$ cat src/rtl/collector_ctrl_pkg.sv
// Shared definitions for the output-collector sequencer: state encoding,
// default counter widths and error-cause codes.
package collector_ctrl_pkg;

  localparam int unsigned KCNT_W_DEF = 8;
  localparam int unsigned NOUT_W_DEF = 8;

  typedef enum logic [2:0] {
    ST_IDLE,
    ST_BIAS,
    ST_ACCUM,
    ST_WAIT_RES,
    ST_OUT,
    ST_DONE
  } state_e;

  typedef enum logic [1:0] {
    ERR_NONE,
    ERR_CFG,
    ERR_STALL_BEAT,
    ERR_STRAY_RES
  } err_cause_e;

endpackage

$ cat src/rtl/collector_ctrl.sv
// Output-collector sequencer: bias preload, K-beat accumulation, result wait
// and gating hand-off per output vector, plus PE-array stall control.
module collector_ctrl
  import collector_ctrl_pkg::*;
#(
  parameter int unsigned KCNT_W = KCNT_W_DEF,
  parameter int unsigned NOUT_W = NOUT_W_DEF
) (
  input  logic              clk,
  input  logic              rst_n,
  input  logic              cfg_valid,
  output logic              cfg_ready,
  input  logic [KCNT_W-1:0] cfg_k_beats,
  input  logic [NOUT_W-1:0] cfg_n_out,
  input  logic              cfg_bias_en,
  output logic              bias_req,
  input  logic              bias_ack,
  input  logic              pe_psum_valid,
  output logic              pe_stall,
  output logic              col_bias_en,
  output logic              col_bias_zero,
  output logic              col_in_valid,
  output logic              col_accum_done,
  input  logic              col_out_valid,
  output logic              gate_valid,
  input  logic              gate_ready,
  output logic              busy,
  output logic              done,
  output logic              err
);

  state_e            state_q, state_d;
  logic [KCNT_W-1:0] k_beats_q, k_cnt_q, k_cnt_d;
  logic [NOUT_W-1:0] n_out_q, out_cnt_q, out_cnt_d;
  logic              bias_en_q, bias_en_nx;
  logic              cfg_bad, accept, last_beat, last_vec, err_d;

  assign cfg_bad   = (cfg_k_beats == '0) || (cfg_n_out == '0);
  assign accept    = (state_q == ST_IDLE) && cfg_valid && !cfg_bad;
  assign last_beat = (k_cnt_q == k_beats_q - KCNT_W'(1));
  assign last_vec  = (out_cnt_q == n_out_q - NOUT_W'(1));

  assign cfg_ready      = (state_q == ST_IDLE);
  assign col_in_valid   = pe_psum_valid && (state_q == ST_ACCUM);
  assign col_accum_done = col_in_valid && last_beat;
  // A zero-bias BIAS visit lasts exactly one cycle, so "first BIAS cycle"
  // reduces to being in BIAS with bias disabled.
  assign col_bias_en    = (state_q == ST_BIAS) && (bias_en_q ? bias_ack : 1'b1);

  assign bias_en_nx = accept ? cfg_bias_en : bias_en_q;
  assign err_d = (pe_psum_valid && pe_stall)
              || (col_out_valid && (state_q != ST_WAIT_RES))
              || ((state_q == ST_IDLE) && cfg_valid && cfg_bad);

  always_comb begin
    state_d   = state_q;
    k_cnt_d   = k_cnt_q;
    out_cnt_d = out_cnt_q;
    unique case (state_q)
      ST_IDLE: begin
        if (accept) begin
          state_d   = ST_BIAS;
          k_cnt_d   = '0;
          out_cnt_d = '0;
        end
      end
      ST_BIAS: begin
        if (!bias_en_q || bias_ack) state_d = ST_ACCUM;
      end
      ST_ACCUM: begin
        if (col_in_valid) begin
          if (last_beat) begin
            k_cnt_d = '0;
            state_d = ST_WAIT_RES;
          end else begin
            k_cnt_d = k_cnt_q + KCNT_W'(1);
          end
        end
      end
      ST_WAIT_RES: begin
        if (col_out_valid) state_d = ST_OUT;
      end
      ST_OUT: begin
        if (gate_ready) begin
          if (last_vec) begin
            state_d = ST_DONE;
          end else begin
            out_cnt_d = out_cnt_q + NOUT_W'(1);
            state_d   = ST_BIAS;
          end
        end
      end
      ST_DONE: state_d = ST_IDLE;
      default: state_d = ST_IDLE;
    endcase
  end

  // Registered outputs are decoded from the next state so they line up
  // with the state they describe.
  always_ff @(posedge clk) begin
    if (!rst_n) begin
      state_q       <= ST_IDLE;
      k_cnt_q       <= '0;
      out_cnt_q     <= '0;
      k_beats_q     <= '0;
      n_out_q       <= '0;
      bias_en_q     <= 1'b0;
      bias_req      <= 1'b0;
      pe_stall      <= 1'b0;
      col_bias_zero <= 1'b0;
      gate_valid    <= 1'b0;
      busy          <= 1'b0;
      done          <= 1'b0;
      err           <= 1'b0;
    end else begin
      state_q   <= state_d;
      k_cnt_q   <= k_cnt_d;
      out_cnt_q <= out_cnt_d;
      if (accept) begin
        k_beats_q <= cfg_k_beats;
        n_out_q   <= cfg_n_out;
        bias_en_q <= cfg_bias_en;
      end
      bias_req      <= (state_d == ST_BIAS) && bias_en_nx;
      col_bias_zero <= (state_d == ST_BIAS) && !bias_en_nx;
      pe_stall      <= state_d inside {ST_BIAS, ST_WAIT_RES, ST_OUT, ST_DONE};
      gate_valid    <= (state_d == ST_OUT);
      busy          <= (state_d != ST_IDLE);
      done          <= (state_d == ST_DONE);
      err           <= err_d;
    end
  end

endmodule

$ cat config.mk
export PLATFORM = ihp-sg13g2
export DESIGN_NAME = collector_ctrl
export DESIGN_NICKNAME = d
export VERILOG_FILES = /design/src/rtl/collector_ctrl_pkg.sv /design/src/rtl/collector_ctrl.sv
export SDC_FILE = /design/constraint.sdc
export NUM_CORES = 1
export LEC_CHECK = 0
export BUFFER_PORTS_ARGS = -buffer_cell sg13g2_buf_2
export CORE_MARGIN = 25
export CORE_UTILIZATION = 35
export CTS_BUF_LIST = sg13g2_buf_2
export CTS_CLUSTER_DIAMETER = 60
export DETAILED_ROUTE_END_ITERATION = 8
export PLACE_DENSITY = 0.61
export SLEW_MARGIN = 10
export SYNTH_ARGS = -nofsm -noshare
export SYNTH_HDL_FRONTEND = slang
export SYNTH_SLANG_ARGS = --single-unit
$ cat constraint.sdc
create_clock -name clk -period 2.2 [get_ports clk]
set_input_delay 0.11 -clock clk [delete_from_list [all_inputs] [get_ports clk]]
set_output_delay 0.11 -clock clk [all_outputs]
set_load 0.05 [all_outputs]
# Word level (Yosys, flattened, before mapping)
# Cells that the tools add are included.
[word_totals]
regBits = 43
input_bits = 24
out_inout_bits = 11
word_cells = 75
[op_classes]
n_addsub = 4
eq_ne = 15
n_mux = 17
n_reduce_logical = 26
[ops]
columns = ["operator", "n"]
rows = [
  ["$mux 8", 5],
  ["$pmux 8 s2", 2],
  ["$mux 3", 7],
  ["$add 8x1->8 const B", 2],
  ["$eq 8x8->1", 2],
  ["$logic_not 8->1", 2],
  ["$sub 8x1->8 const B", 2],
  ["$pmux 3 s5", 1],
  ["$logic_and 1x1->1", 10],
  ["$eq 3x2->1 const B", 3],
  ["$eq 3x3->1 const B", 3],
  ["$eq 3x1->1 const B", 2],
  ["$ne 2x2->1 const B", 3],
  ["$logic_or 1x1->1", 4],
  ["$reduce_and 4->1", 1],
  ["$reduce_bool 2->1", 2],
  ["$reduce_bool 4->1", 1],
  ["$logic_not 1->1", 3],
  ["$logic_not 3->1", 1],
  ["$ne 3x2->1 const B", 1],
  ["$reduce_and 3->1", 1],
  ["$reduce_bool 3->1", 1],
  ["$mux 1", 2],
  ["$ne 2x1->1 const B", 1],
]

# Depth between registers and ports, before layout
# Gate-level depths: netlist of run 1.
[depth]
depth_word = 8
mapped_depth = 10
depth_no_buf = 6

# Least setup slack after synthesis of run 1
# OpenSTA, ideal clock, no wires.
[synth_path]
path_type = "reg2reg"
from = "reg state_q[1]"
to = "reg k_cnt_q[0]"
setup_ns = 0.122
t_arrival_ns = 1.683
required_time_ns = 2.078
path_slack_ns = 0.395
stages_incl_launch_ff = 11
n_path_buf = 4
synth_period_minus_slack_ns = 1.805
cell_sequence = "dfrbpq_1 -> buf_2 -> nor3_1 -> and2_1 -> buf_2 -> a21o_1 -> buf_4 -> and3_1 -> a21o_1 -> buf_1 -> nor2_1"
[synth_between]
elab_chain_cells = 5
elab_cells_between_ends = 10
cone_classes = "3 x eq/ne; 1 x mux; 6 x reduce/logical"
[synth_rtl]
columns = ["element", "line", "rtl"]
rows = [
  ["start: declaration", "collector_ctrl.sv:32", "state_e state_q, state_d;"],
  ["start signal: assignment", "collector_ctrl.sv:116", "state_q <= state_d;"],
  ["$logic_not 3->1 *", "-", ""],
  ["via cfg_ready", "collector_ctrl.sv:12", "output logic cfg_ready,"],
  ["$logic_and 1x1->1 (2 in a row)", "collector_ctrl.sv:39", "assign accept = (state_q == ST_IDLE) && cfg_valid && !cfg_bad;"],
  ["$ne 2x1->1 (no line)", "-", ""],
  ["$reduce_and 3->1 (no line)", "-", ""],
  ["end signal: assignment", "collector_ctrl.sv:117", "k_cnt_q <= k_cnt_d;"],
  ["end: declaration", "collector_ctrl.sv:33", "logic [KCNT_W-1:0] k_beats_q, k_cnt_q, k_cnt_d;"],
]
# Mark *: on every way through the listed nets, which the timed path passes. The rest lies on a longest branch.
# A chain may end at the register's enable or synchronous reset.

# Worst setup path after layout of run 1
[layout_path]
from = "reg n_out_q[0]"
to = "reg out_cnt_q[6]"
[layout_between]
elab_chain_cells = 4
[layout_rtl]
columns = ["element", "line", "rtl"]
rows = [
  ["start: declaration", "collector_ctrl.sv:34", "logic [NOUT_W-1:0] n_out_q, out_cnt_q, out_cnt_d;"],
  ["start signal: assignment", "collector_ctrl.sv:121", "n_out_q <= cfg_n_out;"],
  ["$sub 8x1->8", "collector_ctrl.sv:41", "assign last_vec = (out_cnt_q == n_out_q - NOUT_W'(1));"],
  ["$eq 8x8->1", "collector_ctrl.sv:41", ""],
  ["$ne 2x2->1 (no line)", "-", ""],
  ["$reduce_and 4->1 (no line)", "-", ""],
  ["end signal: assignment", "collector_ctrl.sv:118", "out_cnt_q <= out_cnt_d;"],
  ["end: declaration", "collector_ctrl.sv:34", ""],
]
# No other way between the ends.

==> impl_metrics.json, run 1 <==
{
  "status": "finished clean",
  "end_kind": "flip-flop",
  "dieWidth_um": 169,
  "startpoint_type": "flip-flop",
  "clkSlewWorstSetupHoldPaths_ns": 0.08,
  "worstHoldStart": "cfg_bias_en",
  "yosysMostFrequentCell": "dfrbpq_1",
  "core_area_mm2": 0.0138,
  "htreeDepth": 3,
  "synth_warnings": 1,
  "num_vias": 2370,
  "ir_drop_mv": 2.29,
  "critical_path.max_stage_delay_ns": 0.29,
  "power_switching_share": 0.212,
  "die_area_mm2": 0.0285,
  "grt_max_degree": 9,
  "die_h_um": 169,
  "track_usage": 0.0471,
  "root_buffer": "buf_2",
  "cts_buffers": 9,
  "cp_max_fo": 6,
  "setup_tns_ns": 0,
  "num_rows": 31,
  "rsz0062_at_grt": "false",
  "ant_nets": 0,
  "critPathSlowestCell": "or4_1",
  "crit_chain": "or4_1 > or2_2 > a21oi_1 > nand2_2 > buf_1 > and2_1 > a221oi_1",
  "netlist_area_mm2": 0.00494,
  "power_mw": 1.66,
  "crit_buf_inv": 1,
  "maxCapViolations": 0,
  "synth_cell_types": 34,
  "dr_wl_metal4_um": 182,
  "wl_per_cell_um": 23.5,
  "start_util": 0.357,
  "drive_gt1_frac": 0.128,
  "power.internal_mw": 1.30,
  "fillers": 892,
  "cts.sinks": 43,
  "grt_pass1_vias": 2412,
  "cts_tree": "done",
  "multiInputGateArea_mm2": 0.00265,
  "post-route-min-period_ns": 1.65,
  "avgSynthCellArea_um2": 15.8,
  "hold_class": "in -> reg",
  "grt_pass1_wl_um": 15200,
  "num_tap_cells": 0,
  "synth_top_cells_by_count": "43 x dfrbpq_1, 27 x nor2_1, 25 x and2_1",
  "ys_ff_latch": 43,
  "critPathKind": "reg -> reg",
  "cts-resized-gates": 0,
  "switching_power_mw": 0.352,
  "critical-path-top-delay-family": "simple AND/OR/NAND/NOR gates",
  "max_slew_margin": 0.831,
  "worstMarginPinSlew_ns": 0.425,
  "ys_top_cells_by_area": "dfrbpq_1 43%, mux2_1 7.0%, and2_1 4.6%, nor2_1 4.0%, a221oi_1 3.5%",
  "avgViaCountPerCell": 5.84,
  "cts_hold_buffers": 0,
  "clkPwrFrac": 0.164,
  "ys_seq_area_frac": 0.426,
  "worstReg2RegStart": "n_out_q[0]",
  "grt_antenna_before_repair": 0,
  "p_leak_nw": 522,
  "place_ws_ns": 0.553,
  "p_comb_frac": 0.162,
  "syn_inst": 312,
  "drt-initial-drc-count": 114,
  "slew_viol_final": 0,
  "drc": 0,
  "cp.required_ns": 2.33,
  "hold_violations": 0,
  "drv_fanout": 0,
  "clock_path_buffers": 2,
  "timing.clock.skew_ns": 0.0124,
  "yosys.area.top_type": "dfrbpq_1",
  "clock_latency_ns": 0.27,
  "wl_metal3_um": 4420,
  "crit_arrival_ns": 1.77,
  "fmax_mhz": 606,
  "synth_ff_type": "dfrbpq_1",
  "antenna_cells": 0,
  "regArea_mm2": 0.00211,
  "synth_top_area_share": 0.426,
  "fin_crit_sh": 0.749,
  "nets": 427,
  "setup_viol": 0,
  "first_pass_iters": 5,
  "dp_hpwl_um": 7400,
  "postCtsSetupBuffers": 0,
  "setup_slack_ns": 0.551,
  "p_seq_frac": 0.674,
  "wl_um": 9550,
  "ioPinCount": 35,
  "syn_to_final_growth_pct": 15.6,
  "gp_congestion": 0.499,
  "port_buffers": 34,
  "overflow": 0,
  "powerDensity_mw_per_mm2": 290,
  "setup.worst_path.start": "n_out_q[0]",
  "wl_metal2_um": 4950
}
[layout make-up]
cell class	count	share of cell area
Clock inverter	5	0.00476
Timing Repair Buffer	53	0.0844
Tie cell	43	0.0546
Inverter	10	0.00952
Sequential cell	43	0.369
Multi-Input combinational cell	243	0.464
Clock buffer	9	0.0143
[per-layer routing]
layer	global-route usage	part of all wire	up-vias
Metal2	0.115	0.52	1048
Metal5	0	0	-
Metal1	-	-	1283
Metal4	0	0.019	0
Metal3	0.0771	0.46	39
[flip-flops by register name (all words and copies together) (netlist names)]
register,count
k_beats_q,8
busy,1
n_out_q,8
out_cnt_q,8
bias_req,1
err,1
k_cnt_q,8
bias_en_q,1
col_bias_zero,1
gate_valid,1
state_q,3
done,1
pe_stall,1
[worst paths after layout]
path	end	slack (ns)	cells past startpoint
min	col_bias_zero	0.08	4
max reg2reg	out_cnt_q[6]	0.55	7
min reg2reg	k_cnt_q[7]	0.35	2
max	out_cnt_q[6]	0.55	7
[layout by cell type (no fill, tap or decap)]
cell type,count
a21o_1,9
a21oi_1,18
a221oi_1,12
a22oi_1,9
and2_1,25
and3_1,10
and4_1,2
buf_1,15
buf_2,45
buf_8,2
dfrbpq_1,43
inv_1,15
mux2_1,19
mux2_2,1
nand2_1,16
nand2_2,1
nand2b_1,6
nand3_1,10
nand3b_1,5
nand4_1,5
nor2_1,27
nor2b_1,9
nor3_1,10
nor3_2,1
nor4_1,6
o21ai_1,12
or2_1,4
or2_2,1
or3_1,3
or3_2,1
or4_1,2
tiehi,43
xnor2_1,9
xor2_1,10
[power groups by stage]
stage | combinational, mW | sequential [mW] | clock [mW]
5_1_grt | 0.295 | 1.12 | 0.312
3_3_place_gp | 0.264 | 1.14 | 0
3_5_place_dp | 0.267 | 1.14 | 0
2_1_floorplan | 0.186 | 1.14 | 0
6_report | 0.268 | 1.12 | 0.271
4_1_cts | 0.268 | 1.12 | 0.283
[cells by family after synthesis]
| group | share of synthesized area |
|---|---|
| buf+inv | 0.0360 |
| other cells | 0.00147 |
| mux | 0.0738 |
| flops | 0.426 |
| compound gates | 0.133 |
| xor+xnor | 0.0558 |
| simple gates | 0.274 |
[metrics by stage]
step | instance area (um^2) | utilization | instances | hold WS (ns)
6_report | 5720 | 0.413 | 406 | 0.0757
5_1_grt | 5720 | 0.413 | 406 | 0.0601
4_1_cts | 5720 | 0.413 | 406 | 0.0675
3_5_place_dp | 5610 | 0.405 | 392 | 0.333
3_3_place_gp | 5610 | 0.405 | 392 | 0.336
2_1_floorplan | 5250 | - | 354 | 0.236
[worst min-delay path, stage by stage]
cell	delay, ns
buf_2	0.06
nor2_1	0.03
a21oi_1	0.05
nor3_1	0.05
Power figures use the tool's default switching activity.
==> run 2, diff against run 1 <==
- PLACE_DENSITY: 0.61 -> 0.63
- clock period: 2.2 -> 1.45 ns (I/O delays scaled with it)
==> impl_metrics.json, run 2 (synthesis results as in run 1) <==
{
  "gr-usage-metal4": 0,
  "crit_arrival_ns": 1.55,
  "grt_antenna_before_repair": 0,
  "final_common_cell": "buf_2",
  "startpoint_type": "flip-flop",
  "critPathSlowestCell": "dfrbpq_1",
  "dp_hpwl_um": 7720,
  "critical_path.max_stage_delay_ns": 0.20,
  "num_tap_cells": 0,
  "grt_use_metal2": 0.123,
  "core_area_mm2": 0.0138,
  "critPathKind": "reg -> reg",
  "cp_max_fo": 6,
  "syn_to_final_growth_pct": 22.9,
  "die_h_um": 169,
  "ant_nets": 0,
  "cts_hold_buffers": 0,
  "status": "finished clean",
  "drv_fanout": 0,
  "gp_congestion": 0.508,
  "dieWidth_um": 169,
  "worstMarginPinSlew_ns": 0.218,
  "power_switching_share": 0.214,
  "end_kind": "flip-flop",
  "wl_um": 10200,
  "final_cell_mix": "51 x buf_2, 43 x tiehi, 39 x dfrbpq_1",
  "hold_class": "in -> reg",
  "grt-busiest-layer": "Metal2",
  "cts.sinks": 43,
  "drive_gt1_frac": 0.183,
  "p_seq_frac": 0.658,
  "fmax_mhz": 698,
  "ir_drop_mv": 5.44,
  "setup_viol": 0,
  "finalInstanceArea_mm2": 0.00607,
  "setup_tns_ns": 0,
  "clkPwrFrac": 0.158,
  "max_slew_margin": 0.913,
  "cts_tree": "done",
  "root_buffer": "buf_2",
  "grt_pass1_vias": 2485,
  "p_comb_frac": 0.183,
  "drt-initial-drc-count": 199,
  "htreeDepth": 3,
  "antenna_cells": 0,
  "grt_pass1_wl_um": 15800,
  "switching_power_mw": 0.551,
  "cp.required_ns": 1.57,
  "fin_crit_sh": 0.988,
  "rsz0062_at_grt": "true",
  "nets": 457,
  "crit_buf_inv": 3,
  "timing.clock.skew_ns": 0.0225,
  "powerDensity_mw_per_mm2": 423,
  "place_area_mm2": 0.00576,
  "track_usage": 0.0487,
  "num_rows": 31,
  "first_pass_iters": 4,
  "num_vias": 2486,
  "clock_path_buffers": 2,
  "overflow": 0,
  "hold_violations": 0,
  "power.internal_mw": 2.02,
  "crit_chain": "buf_2 > or3_2 > mux2_1 > nand2b_1 > a221oi_1 > buf_2 > buf_1 > a22oi_1 > a221oi_1",
  "drc": 0,
  "cts_buffers": 9,
  "die_area_mm2": 0.0285,
  "ioPinCount": 35,
  "port_buffers": 34,
  "regToRegSetupSlack_ns": 0.02,
  "grt_max_degree": 9,
  "critical-path-top-delay-family": "compound AO/OA/AOI/OAI gates",
  "clkSlewWorstSetupHoldPaths_ns": 0.09,
  "post-route-min-period_ns": 1.43,
  "slew_viol_final": 0,
  "avgViaCountPerCell": 5.70,
  "maxCapViolations": 0,
  "wl_per_cell_um": 23.5,
  "p_leak_nw": 504,
  "start_util": 0.357,
  "grt.metal3_usage": 0.0768,
  "clock_latency_ns": 0.27
}
-- run 2: worst register-to-register path, stage by stage, from the launching register on --
cell and delay [ns]:
dfrbpq_1 0.20, buf_2 0.09, or3_2 0.18, mux2_1 0.12
nand2b_1 0.08, a221oi_1 0.13, buf_2 0.15, buf_1 0.09
a22oi_1 0.08, a221oi_1 0.14
-- run 2: area by class of cell --
| class | count | area, um^2 |
|---|---|---|
| clock buffers | 9 | 81.6 |
| clock inverters | 5 | 27.2 |
| repair buffers | 83 | 751 |
| fillers | 885 | 7760 |
| flip-flops and latches | 43 | 2110 |
| multi-input cells | 243 | 2730 |
| inverters | 10 | 54.4 |
| tie cells | 43 | 312 |
-- run 2: per-stage QoR --
step	total power, mW	worst slack (ns)	instances	util	hold slack, ns
after floorplan	2.03	0.00173	354	-	0.199
after global placement	2.14	0.0537	409	0.416	0.299
after detailed placement	2.15	0.0446	409	0.416	0.297
after CTS	2.56	0.00649	426	0.428	0.0136
after global routing	2.69	-0.109	436	0.439	0.00849
final	2.57	0.0171	436	0.439	0.0342
-- run 2: power by group through the flow --
| stage | logic [mW] | registers (mW) | clock network [mW] |
|---|---|---|---|
| 2_1_floorplan | 0.300 | 1.73 | 0 |
| 3_3_place_gp | 0.424 | 1.72 | 0 |
| 3_5_place_dp | 0.430 | 1.72 | 0 |
| 4_1_cts | 0.439 | 1.69 | 0.432 |
| 5_1_grt | 0.515 | 1.69 | 0.487 |
| 6_report | 0.471 | 1.69 | 0.407 |
-- run 2: routing by layer --
layer	vias to the layer above	wire length (um)
Metal2	1087	5570
Metal3	57	4390
Metal1	1340	-
Metal5	-	5
Metal4	2	267
-- run 2: final timing paths --
| kind | to | startpoint | depth (start not counted) |
|---|---|---|---|
| min reg2reg | k_cnt_q[7] | k_cnt_q[7] | 2 |
| min | col_bias_zero | cfg_bias_en | 4 |
| max | out_cnt_q[7] | n_out_q[0] | 9 |
| max reg2reg | out_cnt_q[7] | n_out_q[0] | 9 |
-- run 2: what timing repair did --
action / CTS / global route
setup endpoints to repair: 5 / 17
setup buffers: 3 / 10
resized for setup: 9 / 18
pin swaps: 4 / 15
gates cloned: 0 / 0
==> run 3, diff against run 2 <==
- ABC_AREA: default -> 1
==> impl_metrics.json, run 3 <==
{
  "critPathSlowestCell": "dfrbpq_2",
  "p_leak_nw": 431,
  "maxCapViolations": 0,
  "clock_latency_ns": 0.27,
  "clkPwrFrac": 0.157,
  "status": "finished with violations",
  "antenna_cells": 0,
  "post-route-min-period_ns": 1.60,
  "cts_buffers": 9,
  "overflow": 0,
  "finalInstanceArea_mm2": 0.00583,
  "violations": "setup timing",
  "p_comb_frac": 0.191,
  "grt_antenna_before_repair": 0,
  "avgSynthCellArea_um2": 13.8,
  "syn_inst": 332,
  "cts.sinks": 43,
  "clock_path_buffers": 2,
  "root_buffer": "buf_2",
  "synth-simple-area-share": 0.300,
  "netlist_area_mm2": 0.00458,
  "rsz0062_at_grt": "true",
  "first_pass_iters": 4,
  "track_usage": 0.0451,
  "worstMarginPinSlew_ns": 0.198,
  "crit_buf_inv": 3,
  "drv_fanout": 0,
  "critPathKind": "reg -> out",
  "wl_per_cell_um": 18.9,
  "die_area_mm2": 0.0270,
  "cts_tree": "done",
  "syn_to_final_growth_pct": 27.4,
  "ys_ff_latch": 43,
  "layout.cells.non_filler": 464,
  "synth_cell_types": 26,
  "critical_path.max_stage_delay_ns": 0.20,
  "power_switching_share": 0.233,
  "dr_wl_metal4_um": 115,
  "grt_pass1_vias": 2340,
  "num_tap_cells": 0,
  "cp.required_ns": 1.38,
  "end_kind": "output pin",
  "num_vias": 2314,
  "powerDensity_mw_per_mm2": 453,
  "drive_gt1_frac": 0.216,
  "ys_top_cells_by_area": "dfrbpq_1 46%, nand2_1 9.8%, a21oi_1 5.7%, xnor2_1 5.4%, inv_1 5.4%",
  "htreeDepth": 3,
  "drc": 0,
  "switching_power_mw": 0.615,
  "synthMuxAreaShare": 0,
  "synth_top_cells_by_count": "62 x nand2_1, 45 x inv_1, 43 x dfrbpq_1",
  "synth_top_area_share": 0.460,
  "setup_viol": 12,
  "nets": 485,
  "synth_ff_type": "dfrbpq_1",
  "synth_comb_area_leader": "simple AND/OR/NAND/NOR gates",
  "timing.clock.skew_ns": 0.0111,
  "hold_class": "in -> reg",
  "ant_nets": 0,
  "p_seq_frac": 0.652,
  "yosysMostFrequentCell": "nand2_1",
  "hold_violations": 0,
  "crit_arrival_ns": 1.53,
  "dieWidth_um": 164,
  "whs_ns": 0.0185,
  "ioPinCount": 35,
  "drt-initial-drc-count": 126,
  "cp_max_fo": 4,
  "wl_metal3_um": 3870,
  "avgViaCountPerCell": 4.99,
  "grt_max_degree": 9,
  "place_inst": 422,
  "setup_tns_ns": -0.765,
  "slew_viol_final": 0,
  "final_cell_mix": "46 x inv_1, 46 x nand2_1, 45 x buf_2",
  "dp_hpwl_um": 6620,
  "max_slew_margin": 0.921,
  "ir_drop_mv": 4.64,
  "yosys.area.top_type": "dfrbpq_1",
  "port_buffers": 34,
  "wl_um": 8790,
  "place_area_mm2": 0.00527,
  "clkSlewWorstSetupHoldPaths_ns": 0.07,
  "crit_chain": "nor2_2 > nand3_1 > buf_1 > nand3_1 > nand2_2 > nor2_2 > nand2_2 > nor2_2 > nand3_1 > nand2_1 > nand2_2 > inv_2 > buf_8",
  "startpoint_type": "flip-flop",
  "gp_congestion": 0.506,
  "synth_xor_area_frac": 0.0602,
  "fmax_mhz": 623,
  "synth_warnings": 1,
  "ys_seq_area_frac": 0.460,
  "synth-compound-area-share": 0.102,
  "wl_metal2_um": 4810,
  "fin_crit_sh": 1.11,
  "power.internal_mw": 2.03,
  "critical-path-top-delay-family": "simple AND/OR/NAND/NOR gates",
  "setup_slack_ns": -0.154,
  "die_h_um": 164,
  "num_rows": 29,
  "grt_pass1_wl_um": 13500,
  "core_area_mm2": 0.0125,
  "start_util": 0.367
}
## run 3: cells by family after synthesis
| logic type | Yosys count |
|---|---|
| AO/OA/AOI/OAI | 51 |
| XOR/XNOR | 19 |
| other | 1 |
| flip-flops | 43 |
| buffers and inverters | 55 |
| AND/OR/NAND/NOR | 163 |
## run 3: power by group through the flow
stage	Combinational, mW	Clock [mW]	Sequential, mW
5_1_grt	0.565	0.481	1.72
3_5_place_dp	0.433	0	1.75
6_report	0.505	0.415	1.72
4_1_cts	0.453	0.427	1.72
2_1_floorplan	0.291	0	1.76
3_3_place_gp	0.426	0	1.75
## run 3: path summary, 6_finish.rpt
| check | startpoint | to | slack, ns | cells past startpoint |
|---|---|---|---|---|
| worst max register to register | k_beats_q[1] | k_cnt_q[5] | -0.09 | 17 |
| worst max-delay path | k_beats_q[1] | col_accum_done | -0.15 | 13 |
| worst min-delay path | cfg_k_beats[3] | k_beats_q[3] | 0.02 | 3 |
| worst min register to register | n_out_q[3] | n_out_q[3] | 0.31 | 2 |
## run 3: layout make-up
cell class              count  area [um^2]
clock buffers               9         81.6
multi-input cells         233         2230
clock inverters             5         27.2
repair buffers             86          802
fillers                   797         6640
tie cells                  43          312
inverters                  45          252
flip-flops and latches     43         2120
## run 3: worst reg2reg max path: cells and delay by family (launching register included)
kind | cells | stage delay, ns
AND/OR/NAND/NOR | 13 | 0.91
flip-flops | 1 | 0.20
buffers and inverters | 4 | 0.33
## run 3: stage by stage
| stage | util | setup WS [ns] | power [mW] |
|---|---|---|---|
| 3_3_place_gp | 0.422 | 0.0348 | 2.17 |
| 3_5_place_dp | 0.422 | 0.00130 | 2.18 |
| 6_report | 0.468 | -0.154 | 2.64 |
| 4_1_cts | 0.443 | -0.107 | 2.60 |
| 2_1_floorplan | - | -0.0337 | 2.06 |
| 5_1_grt | 0.468 | -0.333 | 2.77 |
## run 3: routing by layer
| layer | share of wire | global-route usage |
|---|---|---|
| Metal3 | 0.44 | 0.0742 |
| Metal2 | 0.55 | 0.110 |
| Metal4 | 0.013 | 0 |
| Metal5 | 0 | 0 |
## run 3: repair_timing
| item | CTS | global route |
|---|---|---|
| pin swaps | 5 | 19 |
| hold endpoints to repair | 4 | 5 |
| hold buffers | 4 | 5 |
| endpoints found under the setup margin | 4 | 31 |
| setup buffers | 7 | 15 |
| resized for setup | 8 | 39 |
